**config.mk**
```make
export PLATFORM = asap7
export DESIGN_NAME = ysyx_23060136_bht_ctrl
export DESIGN_NICKNAME = d
export VERILOG_FILES = /design/src/rtl/ysyx_23060136_bht_ctrl.sv
export SDC_FILE = /design/constraint.sdc
export NUM_CORES = 1
export LEC_CHECK = 0
export BUFFER_PORTS_ARGS = -buffer_cell BUFx2_ASAP7_75t_R
export CAP_MARGIN = 30
export CORE_MARGIN = 2
export CORE_UTILIZATION = 50
export CORNER = WC
export DETAILED_ROUTE_END_ITERATION = 8
export PLACE_DENSITY_LB_ADDON = 0.08
export SETUP_SLACK_MARGIN = 20.0
export SYNTH_ARGS = -nofsm -noshare
export SYNTH_HDL_FRONTEND = slang
export SYNTH_SLANG_ARGS = --single-unit
```
**constraint.sdc**
```tcl
# times in ps, capacitances in fF
create_clock -name clk -period 770 [get_ports clk]
set_input_delay 38.5 -clock clk [delete_from_list [all_inputs] [get_ports clk]]
set_output_delay 38.5 -clock clk [all_outputs]
set_load 0.5 [all_outputs]
```
**src/rtl/ysyx_23060136_bht_ctrl.sv**
```systemverilog
// Branch history table of 2-bit saturating counters, untagged, indexed by pc[IDX_W+1:2].
// Lookup is zero-latency combinational; updates land on the next edge; clear sweeps one entry per cycle.
module ysyx_23060136_bht_ctrl #(
    parameter int ENTRY_NUM = 16,
    parameter int IDX_W     = 4,
    parameter int BITS_W    = 32
) (
    input  logic              clk,
    input  logic              rst,
    input  logic [BITS_W-1:0] IFU_pc,
    output logic              IFU_pre_take,
    input  logic [BITS_W-1:0] BHT_pc,
    input  logic              BHT_pre_true,
    input  logic              BHT_pre_false,
    input  logic              BHT_pre_take,
    input  logic              bht_clear,
    output logic              clear_busy,
    output logic [31:0]       perf_hit,
    output logic [31:0]       perf_miss
);

    typedef enum logic {
        IDLE  = 1'b0,
        CLEAR = 1'b1
    } state_t;

    state_t           state;
    logic [IDX_W-1:0] clr_idx;
    logic [1:0]       cnt [ENTRY_NUM];

    logic [IDX_W-1:0] ifu_idx;
    logic [IDX_W-1:0] upd_idx;
    logic             upd_vld;
    logic             upd_taken;
    logic [1:0]       cnt_cur;
    logic [1:0]       cnt_nxt;

    assign ifu_idx   = IFU_pc[IDX_W+1:2];
    assign upd_idx   = BHT_pc[IDX_W+1:2];
    assign upd_vld   = BHT_pre_true ^ BHT_pre_false;
    assign upd_taken = BHT_pre_take ^ BHT_pre_false;
    assign cnt_cur   = cnt[upd_idx];

    // Only the index bits take part; the rest of each PC is deliberately ignored.
    logic unused_pc_bits;
    assign unused_pc_bits = ^{IFU_pc[BITS_W-1:IDX_W+2], IFU_pc[1:0],
                              BHT_pc[BITS_W-1:IDX_W+2], BHT_pc[1:0]};

    always_comb begin
        cnt_nxt = cnt_cur;
        if (upd_taken) begin
            if (cnt_cur != 2'b11) cnt_nxt = cnt_cur + 2'b01;
        end else begin
            if (cnt_cur != 2'b00) cnt_nxt = cnt_cur - 2'b01;
        end
    end

    // Read is taken before any same-cycle write, so there is no bypass path.
    assign IFU_pre_take = (state == IDLE) && cnt[ifu_idx][1];

    always_ff @(posedge clk or negedge rst) begin
        if (!rst) begin
            state      <= IDLE;
            clr_idx    <= '0;
            clear_busy <= 1'b0;
        end else begin
            case (state)
                IDLE: begin
                    if (bht_clear) begin
                        state      <= CLEAR;
                        clr_idx    <= '0;
                        clear_busy <= 1'b1;
                    end
                end
                CLEAR: begin
                    if (bht_clear) begin
                        clr_idx <= '0;
                    end else if (clr_idx == IDX_W'(ENTRY_NUM - 1)) begin
                        state      <= IDLE;
                        clr_idx    <= '0;
                        clear_busy <= 1'b0;
                    end else begin
                        clr_idx <= clr_idx + 1'b1;
                    end
                end
                default: begin
                    state      <= IDLE;
                    clear_busy <= 1'b0;
                end
            endcase
        end
    end

    // Updates arriving while clearing, or alongside a clear request, are discarded.
    always_ff @(posedge clk or negedge rst) begin
        if (!rst) begin
            for (int i = 0; i < ENTRY_NUM; i++) cnt[i] <= 2'b01;
        end else if (state == CLEAR) begin
            cnt[clr_idx] <= 2'b01;
        end else if (upd_vld && !bht_clear) begin
            cnt[upd_idx] <= cnt_nxt;
        end
    end

    always_ff @(posedge clk or negedge rst) begin
        if (!rst) begin
            perf_hit  <= '0;
            perf_miss <= '0;
        end else if (upd_vld) begin
            if (BHT_pre_true) perf_hit  <= perf_hit + 32'd1;
            else              perf_miss <= perf_miss + 32'd1;
        end
    end

endmodule

```
**asap7_excerpts/config.mk**
```make
# Some lines of asap7/config.mk
# A value set with ?= is a default, which the design's own settings replace.
export DONT_USE_CELLS          = *x1p*_ASAP7* *xp*_ASAP7*
export DONT_USE_CELLS          += SDF* ICG*
export IO_PLACER_H             ?= M4
export IO_PLACER_V             ?= M5
export MIN_ROUTING_LAYER       ?= M2
export MIN_CLK_ROUTING_LAYER   ?= M4
export MAX_ROUTING_LAYER       ?= M7
```
**asap7_excerpts/tech.lef**
```lef
# Some lines of asap7/lef/asap7_tech_1x_201209.lef
LAYER M1
  TYPE ROUTING ;
  DIRECTION VERTICAL ;
  PITCH 0.036 ;
  WIDTH 0.018 ;
END M1
LAYER M2
  TYPE ROUTING ;
  DIRECTION HORIZONTAL ;
  WIDTH 0.018 ;
  PITCH 0.045 0.036 ;
END M2
LAYER M3
  TYPE ROUTING ;
  DIRECTION VERTICAL ;
  PITCH 0.036 ;
  WIDTH 0.018 ;
END M3
LAYER M4
  TYPE ROUTING ;
  DIRECTION HORIZONTAL ;
  PITCH 0.048 ;
  WIDTH 0.024 ;
END M4
LAYER M5
  TYPE ROUTING ;
  DIRECTION VERTICAL ;
  PITCH 0.048 ;
  WIDTH 0.024 ;
END M5
LAYER M6
  TYPE ROUTING ;
  DIRECTION HORIZONTAL ;
  PITCH 0.064 ;
  WIDTH 0.032 ;
END M6
LAYER M7
  TYPE ROUTING ;
  DIRECTION VERTICAL ;
  PITCH 0.064 ;
  WIDTH 0.032 ;
  TYPE ROUTING ;
  DIRECTION VERTICAL ;
END M7
# Some lines of asap7/lef/asap7sc7p5t_28_R_1x_220121a.lef
SITE asap7sc7p5t
  CLASS CORE ;
  SIZE 0.054 BY 0.270 ;
END asap7sc7p5t
```
**asap7_excerpts/setRC.tcl**
```tcl
# Some lines of asap7/setRC.tcl
# Resistance in kohm and capacitance in fF, per um of wire. Final timing uses extracted values instead.
set_layer_rc -layer M2 -resistance 4.62311E-02 -capacitance 1.84542E-01
set_layer_rc -layer M3 -resistance 3.63251E-02 -capacitance 1.53955E-01
set_layer_rc -layer M4 -resistance 2.03083E-02 -capacitance 1.89434E-01
set_layer_rc -layer M5 -resistance 1.93005E-02 -capacitance 1.71593E-01
set_layer_rc -layer M6 -resistance 1.18619E-02 -capacitance 1.76146E-01
set_layer_rc -layer M7 -resistance 1.25311E-02 -capacitance 1.47030E-01
set_wire_rc -signal -resistance 3.23151E-02 -capacitance 1.73323E-01
set_wire_rc -clock -resistance 5.13971E-02 -capacitance 1.44549E-01
```
**asap7_excerpts/cells.lib**
```liberty
/* Excerpt of the cell library that the flow read, with its values unchanged. It holds, for a
   selection of cell families, the type with the most total area after synthesis of the first run.
   It also covers part of the worst setup path after synthesis of the first run. Delay tables are
   given for some arcs of that path. Of an arc's conditions, only those that set its delay on the
   path are kept. All files have the units and conditions of the first. Other cells, attributes and
   tables are omitted. */
/* asap7/lib/NLDM/asap7sc7p5t_INVBUF_RVT_SS_nldm_220122.lib.gz */
library (asap7sc7p5t_INVBUF_RVT_SS_nldm_211120) {
  delay_model : table_lookup;
  capacitive_load_unit (1,ff);
  leakage_power_unit : "1pW";
  time_unit : "1ps";
  voltage_unit : "1V";
  nom_temperature : 100;
  nom_voltage : 0.63;
  operating_conditions (PVT_0P63V_100C) {
    process : 1;
    temperature : 100;
    voltage : 0.63;
  }
  cell (INVx1_ASAP7_75t_R) {
    area : 0.04374;
    leakage_power () {
      value : 707.158;
    }
    pin (Y) {
      direction : output;
      function : "!A";
    }
    pin (A) {
      direction : input;
      capacitance : 0.578766;
    }
  }
}
/* asap7/lib/NLDM/asap7sc7p5t_SEQ_RVT_SS_nldm_220123.lib */
library (asap7sc7p5t_SEQ_RVT_SS_nldm_220123) {
  cell (DFFASRHQNx1_ASAP7_75t_R) {
    area : 0.37908;
    leakage_power () {
      value : 4004.39;
    }
    pin (QN) {
      direction : output;
      function : "IQN";
    }
    pin (CLK) {
      direction : input;
      capacitance : 0.433982;
    }
    pin (D) {
      direction : input;
      capacitance : 0.527811;
    }
    pin (RESETN) {
      direction : input;
      capacitance : 0.704025;
    }
    pin (SETN) {
      direction : input;
      capacitance : 1.02641;
    }
    ff (IQN,IQNN) {
      clear : "!SETN";
      clocked_on : "CLK";
      next_state : "!D";
      preset : "!RESETN";
    }
  }
}
/* asap7/lib/NLDM/asap7sc7p5t_SIMPLE_RVT_SS_nldm_211120.lib.gz */
library (asap7sc7p5t_SIMPLE_RVT_SS_nldm_211120) {
  lu_table_template (delay_template_7x7_x1) {
    variable_1 : input_net_transition;
    variable_2 : total_output_net_capacitance;
  }
  cell (OR3x1_ASAP7_75t_R) {
    area : 0.08748;
    pin (Y) {
      direction : output;
      function : "(A) + (B) + (C)";
      timing () {
        related_pin : "C";
        timing_sense : positive_unate;
        timing_type : combinational;
        cell_fall (delay_template_7x7_x1) {
          index_1 ("5, 10, 20, 40, 80, 160, 320");
          index_2 ("0.72, 1.44, 2.88, 5.76, 11.52, 23.04, 46.08");
          values ( \
            "43.1336, 48.6578, 57.6897, 73.1781, 101.795, 157.706, 269.092", \
            "44.2832, 49.8127, 58.8612, 74.3498, 102.966, 158.86, 270.26", \
            "46.2898, 51.8108, 60.8392, 76.32, 104.954, 160.882, 272.265", \
            "49.9615, 55.4759, 64.4735, 79.9924, 108.598, 164.506, 275.89", \
            "55.8616, 61.5917, 70.8082, 86.4769, 115.17, 171.063, 282.463", \
            "63.9555, 70.0792, 79.7669, 95.8531, 124.937, 181.136, 292.48", \
            "75.9836, 82.5547, 92.858, 109.67, 139.301, 195.703, 307.468" \
          );
        }
      }
    }
    pin (A) {
      direction : input;
      capacitance : 0.549179;
    }
    pin (B) {
      direction : input;
      capacitance : 0.510903;
    }
    pin (C) {
      direction : input;
      capacitance : 0.511424;
    }
  }
  cell (XNOR2x1_ASAP7_75t_R) {
    area : 0.17496;
    pin (Y) {
      direction : output;
      function : "(A * B) + (!A * !B)";
      timing () {
        related_pin : "B";
        timing_sense : negative_unate;
        timing_type : combinational;
        when : "!A";
        cell_rise (delay_template_7x7_x1) {
          index_1 ("5, 10, 20, 40, 80, 160, 320");
          index_2 ("0.72, 1.44, 2.88, 5.76, 11.52, 23.04, 46.08");
          values ( \
            "14.7388, 19.4558, 28.696, 46.9936, 83.4656, 156.255, 301.836", \
            "16.0648, 20.7886, 30.0846, 48.3892, 84.8596, 157.716, 303.252", \
            "18.6137, 23.3377, 32.6307, 50.9485, 87.4187, 160.209, 305.742", \
            "22.6811, 28.1263, 37.6479, 56.0862, 92.6473, 165.381, 310.882", \
            "28.1517, 34.8393, 46.4189, 66.2079, 102.768, 175.481, 321.024", \
            "35.5473, 43.8451, 58.4673, 82.4853, 123.197, 195.044, 341.561", \
            "45.4114, 56.3098, 74.9241, 105.14, 154.272, 236.759, 383.023" \
          );
        }
      }
    }
    pin (A) {
      direction : input;
      capacitance : 1.3931;
    }
    pin (B) {
      direction : input;
      capacitance : 1.40192;
    }
  }
  cell (XNOR2x2_ASAP7_75t_R) {
    area : 0.16038;
    leakage_power () {
      value : 3279.96;
    }
    pin (Y) {
      direction : output;
      function : "(A * B) + (!A * !B)";
    }
    pin (A) {
      direction : input;
      capacitance : 0.902191;
    }
    pin (B) {
      direction : input;
      capacitance : 0.858791;
    }
  }
}
```
After elaboration in Yosys (flattened, before gate mapping)
Cells that the tools add are included.
Operators by class
  mux-type cells: 28
  equality and inequality tests: 5
  $add $sub $neg: 5
  reductions and logical operators: 10
  bitwise gates (word level): 10
  magnitude comparators: 5
Operator list (number)
  $add A32 B1 Y32 const B: 2
  $mux W32: 2
  $bwmux W32: 1
  $mux W2: 9
  $and A16 B16 Y16: 1
  $bmux W2 S4: 2
  $demux W2 S4: 2
  $not A16 Y16: 1
  $or A16 B16 Y16: 1
  $ge A5 B5 Y1 const B: 3
  $not A4 Y5: 3
  $mux W4: 3
  $lt A5 B1 Y1 const B: 2
  $pmux W4 S2: 1
  $mux W1: 6
  $ne A2 B2 Y1 const B: 3
  $add A4 B1 Y4 const B: 1
  $eq A4 B4 Y1 const B: 1
  $logic_and A1 B1 Y1: 4
  $pmux W1 S2: 2
  $reduce_and A2 Y1: 2
  $reduce_bool A2 Y1: 2
  $reduce_and A3 Y1: 1
  $add A2 B1 Y2 const B: 1
  other kinds (5): 7
Storage, ports and cells
  register bits after elaboration: 102

Longest topological paths before layout
Gate-level depths: netlist of the first run.
  depth in word-level cells: 10
  depth in mapped cells: 8
  gate-level depth less buffers: 6

Worst setup path after synthesis of the first run
Ideal clock, no wire load.
  path type: reg-to-reg
  start: register perf_hit[2]
  end: register perf_hit[29]
  data required time: 732.8 ps
  stages on the path, launching flop included: 8
  data arrival time: 551.5 ps
  path slack: 181.3 ps
  buffers on the path: 1
  library setup time: 37.2 ps
  path through: DFFASRHQNx1 -> OR3x1 -> OR5x1 -> BUFx6f -> OR5x1 -> OR5x2 -> OR5x1 -> XNOR2x1
Between the ends
  longest elaborated chain between the ends: 1
RTL lines
  start, declared: RTL line 18  | output logic [31:0] perf_hit,
  start signal, assigned: RTL line 110  | if (BHT_pre_true) perf_hit <= perf_hit + 32'd1;
  $add A32 B1 Y32: RTL line 110
No other way between the ends.
A chain may end at the register's enable or synchronous reset.

Final worst setup path of the first run
Same ends and word-level chain as after synthesis.

Cells and area after synthesis of the first run, for the excerpt's cell types
Instances and area
  DFFASRHQNx1: number 102, area of all instances 38.666 um^2
  XNOR2x2: number 54, area of all instances 8.661 um^2
  INVx1: number 118, area of all instances 5.161 um^2
  OR3x1: number 47, area of all instances 4.112 um^2
  XNOR2x1: number 2, area of all instances 0.350 um^2
  other types (27): number 272, area of all instances 27.308 um^2
  all cells: number 595, area of all instances 84.258 um^2

Worst setup path after synthesis of the first run, arc by arc
Ideal clock, no wire load.
Start of the path
  path type: reg-to-reg
  clock arrival at the launching flip-flop: 0.0 ps
Arc by arc
  DFFASRHQNx1: arc CLK->QN, edge in and out rise->fall, input slew 0.0 ps, fanout 3, output load 2.26 fF, arc delay 95.9 ps
  OR3x1: arc C->Y, edge in and out fall->fall, input slew 53.5 ps, fanout 2, output load 0.95 fF, arc delay 53.7 ps
  OR5x1: arc D->Y, edge in and out fall->fall, input slew 21.7 ps, fanout 1, output load 1.12 fF, arc delay 76.8 ps
  BUFx6f: arc A->Y, edge in and out fall->fall, input slew 30.9 ps, fanout 9, output load 5.16 fF, arc delay 35.2 ps
  OR5x1: arc D->Y, edge in and out fall->fall, input slew 16.4 ps, fanout 3, output load 1.87 fF, arc delay 82.3 ps
  OR5x2: arc E->Y, edge in and out fall->fall, input slew 39.1 ps, fanout 6, output load 3.45 fF, arc delay 103.4 ps
  OR5x1: arc E->Y, edge in and out fall->fall, input slew 44.5 ps, fanout 1, output load 1.40 fF, arc delay 84.1 ps
  XNOR2x1: arc B->Y, edge in and out fall->rise, input slew 34.0 ps, fanout 1, output load 0.53 fF, arc delay 20.1 ps
End of the path
  data arrival time: 551.5 ps
  data required time: 732.8 ps
  path slack: 181.3 ps

==> results of run 1 <==
## per-layer routing
metal  vias to the layer above  part of all wire (%)  track usage, %  wire length [um]
M7                           -                     0               0                 0
M6                           0                     0               0                 0
M5                           0                   2.8            1.95                48
M4                          59                    11            3.22               181
M3                         330                    49            14.4               835
M2                        3202                    38            16.0               655
M1                        2245                     -               -                 -
## sequential cells by signal, summed over array words and instances, names as in the netlist
name,count
clear_busy,1
clr_idx,4
cnt,32
perf_hit,32
perf_miss,32
state,1
## placed cells by master (no fill, tap or decap), drive strengths merged
master	count
BUF	103
OR4	18
AND3	14
NAND3	3
DFFASRHQN	102
AO22	1
INV	121
NOR3	1
OR2	16
AO21	18
AOI21	1
MAJ	2
AO221	3
OA22	1
OA33	4
XOR2	3
OA211	31
NOR2	17
AOI211	1
XNOR2	56
AND4	3
OR5	20
OAI21	6
OA21	31
TIEHI	102
OR3	47
NAND2	48
AND2	15
## through the flow
stage	utilization [%]	instances	hold slack [ps]	worst slack, ps
final	60.5	882	7.08	138
after global routing	60.5	882	0.416	123
after CTS	60.4	880	1.62	136
after detailed placement	58.8	856	78.5	140
after global placement	58.8	856	77.5	146
after floorplan	-	696	-4.34	181
## cell type report
cell class                 instances  area, um^2
tie                              102        4.46
inverter                         118        5.16
timing repair buffer              90        6.74
sequential                       102        38.7
clock inverter                     3       0.262
clock buffer                      13        1.71
tap                               94        2.74
fill                             936        64.7
multi-input combinational        360        39.3
## Yosys cell counts
cell type	n
OAI21x1	6
AOI211x1	1
AND4x1	3
NAND3x1	3
OR4x2	1
OR3x1	47
XNOR2x2	54
OR4x1	17
BUFx6f	1
OA21x2	31
NOR2x1	17
NAND2x1	48
OA211x2	31
OA22x2	1
AND3x1	14
MAJx2	2
AOI21x1	1
INVx1	118
AO221x1	3
DFFASRHQNx1	102
OA33x2	4
OR2x2	16
BUFx2	13
AO22x1	1
OR5x2	2
NOR3x1	1
XNOR2x1	2
AO21x1	18
TIEHIx1	1
OR5x1	18
AND2x2	15
XOR2x2	3
## how the worst min path moves through the flow
stage / slack, ps / from / end
2_1_floorplan: -4 / rst / cnt[0]
3_3_place_gp: 77 / bht_clear / state
3_5_place_dp: 79 / bht_clear / state
4_1_cts: 2 / BHT_pc[4] / cnt[3]
5_1_grt: 0.4 / BHT_pre_false / perf_miss[0]
6_report: 7 / BHT_pre_false / perf_miss[0]
## worst max-delay path: stages, from the launching register on
cell and delay, ps:
DFFASRHQNx1 114, OR3x1 56, OR5x1 116, OR5x1 98
OR5x2 108, OR5x1 87, XNOR2x1 22
## kinds of logic (layout without fill, tap and decap cells)
logic type                 Yosys count  after routing
buffers and inverters              132            224
adders and majority gates            2              2
AOI/OAI and AO/OA                   97             97
other                                1            102
and+or+nand+nor                    202            202
DFF                                102            102
xor gates and xnor gates            59             59
## report_power, final
group,switching (W),internal (W)
logic,0.0000309,0.0000347
registers,0.0000135,0.000109
clock network,0.0000408,0.0000344
==> out/summary.txt, run 1 <==
final net count: 853
Final ANT Viol Nets: 0
clock latency on the worst-skew pair: 99 ps
setup_tns: 0 ps
Final setup viols: 0
Layout Cell Area excl Fill: 99.0 um^2
Final GP Congestion: 0.574
clk_skew: 8.66 ps
complex-gate fraction of the synthesized area: 12.6%
largest net degree at the start of global routing: 58
Critical Path AT: 703 ps
post-CTS setup buffer count: 0
drt first-iter violations: 194
Adder-Cell Fraction of Synth Area: 0.311%
Worst R2R Path Depth: 6
hold path cells: 3
post-DP HPWL: 1.28 mm
Syn. warnings: 1
critical path required time: 841 ps
Placement Cell Area: 96.3 um^2
Final period util: 82.1%
r2r endpoint: perf_hit[29]
io pins: 136
maxcap violations: 0
top cells by area, synth: DFFASRHQNx1 (46%), XNOR2x2 (10%), INVx1 (6.1%)
RR Startpoint: perf_hit[2]
PD cells: 2670 mW/mm^2
Die Ht: 17.0 um
Tmin final: 632 ps
overall routing resource usage: 7.29%
vias in the first global route: 5488
Die Wd: 17.0 um
Post-Syn Area: 84.3 um^2
largest family of logic cells by synthesized area: simple AND/OR/NAND/NOR gates
syn avg cell area: 0.142 um^2
layout cell share with drive strength beyond 1: 33.8%
Max Root-Sink Buffers: 2
CTS Sinks: 102
Tightest Pin Transition: 242 ps
core footprint: 164 um^2
Seq/Total Area, Yosys: 45.9%
first-pass GRT wire length: 2.74 mm
simple-gate share of the synthesized area: 22.4%
xor/xnor share of the synthesized area: 11.3%
Seq cells post-synth: 102
input/output buffers: 79
CP Capture Type: flip-flop
critical path class: reg -> reg
Wirelength per Cell: 1.95 um
Starting Density: 51.4%
Final Max Tran Viols: 0
DRC Markers: 0
Critical path origin: perf_hit[2]
maximum VDD drop: 1.05 mV
H-tree Lvls: 3
Worst-path clk slew: 44 ps
Cell Rows: 47
critical-path maximum fanout: 9
CTS Buf Count: 9
Unique masters post-synth: 32
Setup crit end: perf_hit[29]
WL final: 1.72 mm
Hold/Removal Path Class: in -> reg
CTS tree: done
RSZ-0062 raised after global routing: false
final hold violations: 0
vias: 5836
r2r setup slk: 138 ps
drt pass-1 iters: 4
Root Driver: BUFx4
DR vias/cell: 6.62
status: finished clean
nature of the critical path startpoint: flip-flop
Max Freq: 1.58 GHz
Max-Slew Margin vs Limit: 24.5%
# hold bufs at CTS: 8
diode count: 0
total power: 0.000265 W
area leader, netlist: DFFASRHQNx1
Die ar.: 288 um^2
Layout Area Growth over Synthesis: 17.5%
grt ovf: 0
LEAKAGE: 947 nW
Post-Syn Instances: 595
Yosys top cell area share: 45.9%
(Power assumes the default switching activity.)
==> inputs of run 2 (changes only) <==
Clock period 770 ps to 640 ps, I/O delays scaled along.
==> out/summary.txt, run 2 (synthesized netlist as in run 1, its figures left out) <==
vias: 5996
CP Depth: 6
CTS Buf Count: 9
HP Start: bht_clear
layout cell share with drive strength beyond 1: 33.9%
Worst-path clk slew: 42 ps
r2r setup slk: 48 ps
status: finished clean
critical path's slowest cell: DFFASRHQNx1
clock latency on the worst-skew pair: 97 ps
Final setup viols: 0
most frequent cells in the layout: INVx1 (118), DFFASRHQNx1 (102), TIEHIx1 (102)
hold_ws: 6.45 ps
Critical path origin: perf_hit[2]
FILL cells: 898
Tmin final: 592 ps
P_int: 0.000206 W
critical-path maximum fanout: 6
Clock Power Share: 26.1%
Tightest Pin Transition: 244 ps
io pins: 136
Final ANT Viol Nets: 0
Crit path max-delay family: simple AND/OR/NAND/NOR gates
Max-Slew Margin vs Limit: 23.8%
# hold bufs at CTS: 9
critical path class: reg -> reg
overall routing resource usage: 7.42%
Largest regs: cnt (32), perf_hit (32), perf_miss (32)
diode count: 0
CP bufs+invs: 0
critical path required time: 708 ps
final net count: 856
nature of the critical path startpoint: flip-flop
Crit path largest cell delay: 112 ps
input/output buffers: 79
Max Freq: 1.69 GHz
vias in the first global route: 5530
clk_skew: 6.74 ps
Hold/Removal Path Class: in -> reg
LEAKAGE: 941 nW
Post-CTS Resized: 0
Critical Path AT: 660 ps
setup_tns: 0 ps
Root Driver: BUFx4
Finished Core Util: 60.3%
grt ovf: 0
sw frac: 32.9%
largest net degree at the start of global routing: 42
CTS tree: done
Seq pwr share: 48.0%
DR vias/cell: 6.78
Worst R2R Path Depth: 6
Comb pwr share: 25.9%
Final GP Congestion: 0.567
RSZ-0062 raised after global routing: false
RR Startpoint: perf_hit[2]
post-CTS setup buffer count: 0
Layout Area Growth over Synthesis: 17.2%
crit-path most repeated cell: OR5x1
DRC Markers: 0
WL final: 1.75 mm
CP Capture Type: flip-flop
Die Ht: 17.0 um
Layout Cell Area excl Fill: 98.8 um^2
final hold violations: 0
drt pass-1 iters: 4
CTS Sinks: 102
Wirelength per Cell: 1.97 um
Sw Pwr: 0.000102 W
Cell Rows: 47
maxcap violations: 0
Final period util: 92.5%
Die ar.: 288 um^2
crit path cell chain: OR3x1 -> OR5x1 -> OR5x1 -> OR5x2 -> OR5x1 -> XNOR2x1
commonest non-fill, non-tap cell in the layout: INVx1
Max Root-Sink Buffers: 2
Placement Cell Area: 96.5 um^2
Final Max Tran Viols: 0
Starting Density: 51.4%
core footprint: 164 um^2
PD cells: 3130 mW/mm^2
Die Wd: 17.0 um
post-DP HPWL: 1.31 mm
drt first-iter violations: 201
H-tree Lvls: 3
first-pass GRT wire length: 2.78 mm
hold path cells: 4
maximum VDD drop: 1.11 mV
[run 2: cell count changes in the layout (fill, tap and decap cells not counted), sizes merged]
cell	delta
BUF	+3
INV	-1
[run 2: power by group through the flow]
stage	clock network, W	logic (W)	registers, W
after global routing	0.0000862	0.0000853	0.000149
final	0.0000806	0.0000801	0.000148
after CTS	0.0000818	0.0000810	0.000148
after floorplan	0	0.0000546	0.000149
after detailed placement	0	0.0000799	0.000151
after global placement	0	0.0000790	0.000151
[run 2: worst paths after layout]
path	endpoint
max	perf_hit[29]
min	clr_idx[1]
max reg2reg	perf_hit[29]
min reg2reg	perf_hit[31]
max in group asynchronous	perf_miss[19]
min in group asynchronous	cnt[27]
[run 2: cell type report]
cell class              count  area [um^2]  share of cell area [%]
flip-flops and latches    102         38.7                    39.1
tie cells                 102         4.46                    4.52
repair buffers             93         6.81                    6.89
clock inverters             2        0.190                   0.192
clock buffers              13         1.44                    1.46
well taps                  94         2.74                    2.78
inverters                 118         5.16                    5.23
multi-input cells         360         39.3                    39.8
[run 2: worst register-to-register path: cells and delay by family, from the launching register on]
kind             cells  stage delay [ps]
AND/OR/NAND/NOR      5              431
XOR/XNOR             1               21
flip-flops           1              112
[run 2: routing by layer]
| layer | part of all wire, % | vias to the layer above | wire (um) | track usage, % |
|---|---|---|---|---|
| M1 | - | 2250 | - | - |
| M2 | 37 | 3332 | 641 | 16.2 |
| M3 | 50 | 357 | 866 | 15.1 |
| M4 | 11 | 57 | 188 | 2.92 |
| M5 | 2.8 | 0 | 49 | 2.01 |
| M6 | 0 | 0 | 0 | 0 |
| M7 | 0 | - | 0 | 0 |
[run 2: stage by stage]
stage,total power (W),instances,setup slack (ps)
4_1_cts,0.000311,884,43.0
3_3_place_gp,0.000230,860,52.6
3_5_place_dp,0.000231,860,47.8
2_1_floorplan,0.000204,696,51.3
6_report,0.000309,884,47.7
5_1_grt,0.000321,884,30.5
==> inputs of run 3 (changes only) <==
Settings changed: CORE_MARGIN 2 to unset, TNS_END_PERCENT set to 100.
==> out/summary.txt, run 3 (synthesized netlist as in run 1, its figures left out) <==
critical path required time: 707 ps
io pins: 136
Placement Cell Area: 96.4 um^2
r2r endpoint: perf_hit[31]
grt ovf: 0
post-DP HPWL: 1.24 mm
final hold violations: 0
M4 wire length: 144 um
drt pass-1 iters: 4
DRC Markers: 0
Cell Rows: 47
layout cell share with drive strength beyond 1: 33.8%
Root Driver: BUFx4
Final Max Tran Viols: 0
Max-Slew Margin vs Limit: 26.1%
RSZ-0062 raised after global routing: false
Hold/Removal Path Class: in -> reg
Largest regs: cnt (32), perf_hit (32), perf_miss (32)
critical path class: reg -> reg
Layout Cell Area excl Fill: 98.8 um^2
vias in the first global route: 5612
status: finished clean
M2 Routed Length: 638 um
input/output buffers: 79
maxcap violations: 0
diode count: 0
Final ANT Viol Nets: 0
P_int: 0.000207 W
maximum VDD drop: 1.04 mV
setup_tns: 0 ps
largest net degree at the start of global routing: 63
HP Start: bht_clear
hold path cells: 4
clock latency on the worst-skew pair: 97 ps
Starting Density: 51.4%
Finished Core Util: 60.3%
Comb pwr share: 25.7%
nature of the critical path startpoint: flip-flop
core footprint: 164 um^2
critical-path maximum fanout: 6
Post-CTS Resized: 0
Worst-path clk slew: 42 ps
Seq pwr share: 48.1%
r2r setup slk: 45 ps
overall routing resource usage: 9.17%
drt first-iter violations: 159
commonest non-fill, non-tap cell in the layout: INVx1
Tightest Pin Transition: 237 ps
Max Root-Sink Buffers: 2
Worst R2R Path Depth: 6
Final GP Congestion: 0.554
Final period util: 92.9%
vias: 5949
Sw Pwr: 0.000100 W
Tmin final: 595 ps
CTS Buf Count: 9
PD cells: 3120 mW/mm^2
Max Freq: 1.68 GHz
Final setup viols: 0
final net count: 855
WHS Endpoint: clr_idx[1]
CTS Sinks: 102
LEAKAGE: 941 nW
RR Startpoint: perf_hit[1]
Clock Power Share: 26.1%
WL final: 1.67 mm
total power: 0.000308 W
most frequent cells in the layout: INVx1 (118), DFFASRHQNx1 (102), TIEHIx1 (102)
DR vias/cell: 6.74
Wirelength per Cell: 1.89 um
M3 WL post-DR: 832 um
Die Ht: 15.0 um
first-pass GRT wire length: 2.69 mm
clk_skew: 6.90 ps
Die ar.: 224 um^2
Die Wd: 15.0 um
Layout Area Growth over Synthesis: 17.2%
CP Capture Type: flip-flop
H-tree Lvls: 3
sw frac: 32.5%
CTS tree: done
Critical Path AT: 662 ps
run 3: worst max-delay path by stage:
| stage | cells after the start | end | from |
|---|---|---|---|
| after floorplan | 7 | perf_hit[29] | perf_hit[2] |
| after global placement | 6 | perf_hit[31] | perf_hit[2] |
| after detailed placement | 6 | perf_hit[31] | perf_hit[2] |
| after CTS | 6 | perf_hit[31] | perf_hit[2] |
| after global routing | 6 | perf_hit[31] | perf_hit[1] |
| final | 6 | perf_hit[31] | perf_hit[1] |
run 3: routing by layer:
metal | part of all wire [%] | up-vias | global-route usage [%]
M5 | 3.3 | 0 | 3.05
M4 | 8.6 | 57 | 2.60
M7 | 0 | - | 0
M6 | 0 | 0 | 0
M2 | 38 | 3320 | 21.0
M3 | 50 | 325 | 18.3
M1 | - | 2247 | -
run 3: what timing repair did:
item,in CTS,in global routing
setup buffers,0,0
endpoints found under the hold margin,49,0
setup endpoints to repair,0,0
hold buffers,10,0
run 3: cell type report:
cell class,count,area (um^2)
Clock buffer,13,1.47
Clock inverter,2,0.175
Fill cell,922,65.0
Inverter,118,5.16
Multi-Input combinational cell,360,39.3
Sequential cell,102,38.7
Tap cell,94,2.74
Tie cell,102,4.46
Timing Repair Buffer,92,6.78
run 3: through the flow:
step / std cells / setup slack (ps) / hold WS [ps]
2_1_floorplan: 696 / 51.3 / -10.8
3_3_place_gp: 858 / 53.7 / 71.3
3_5_place_dp: 858 / 48.5 / 72.5
4_1_cts: 883 / 41.5 / 4.28
5_1_grt: 883 / 30.5 / 1.24
6_report: 883 / 45.4 / 7.11
run 3: power groups by stage:
stage                     clock network, W  registers, W  logic (W)
after detailed placement                 0      0.000152  0.0000787
after floorplan                          0      0.000149  0.0000546
after global routing             0.0000871      0.000150  0.0000840
final                            0.0000807      0.000148  0.0000794
after global placement                   0      0.000151  0.0000780
after CTS                        0.0000824      0.000148  0.0000799
run 3: worst max-delay path, cell delays in order (launching register included):
cell and delay (ps):
DFFASRHQNx1 114, OR3x1 56, OR5x1 88, OR5x1 89, OR5x2 108, OR5x1 86
XNOR2x1 22
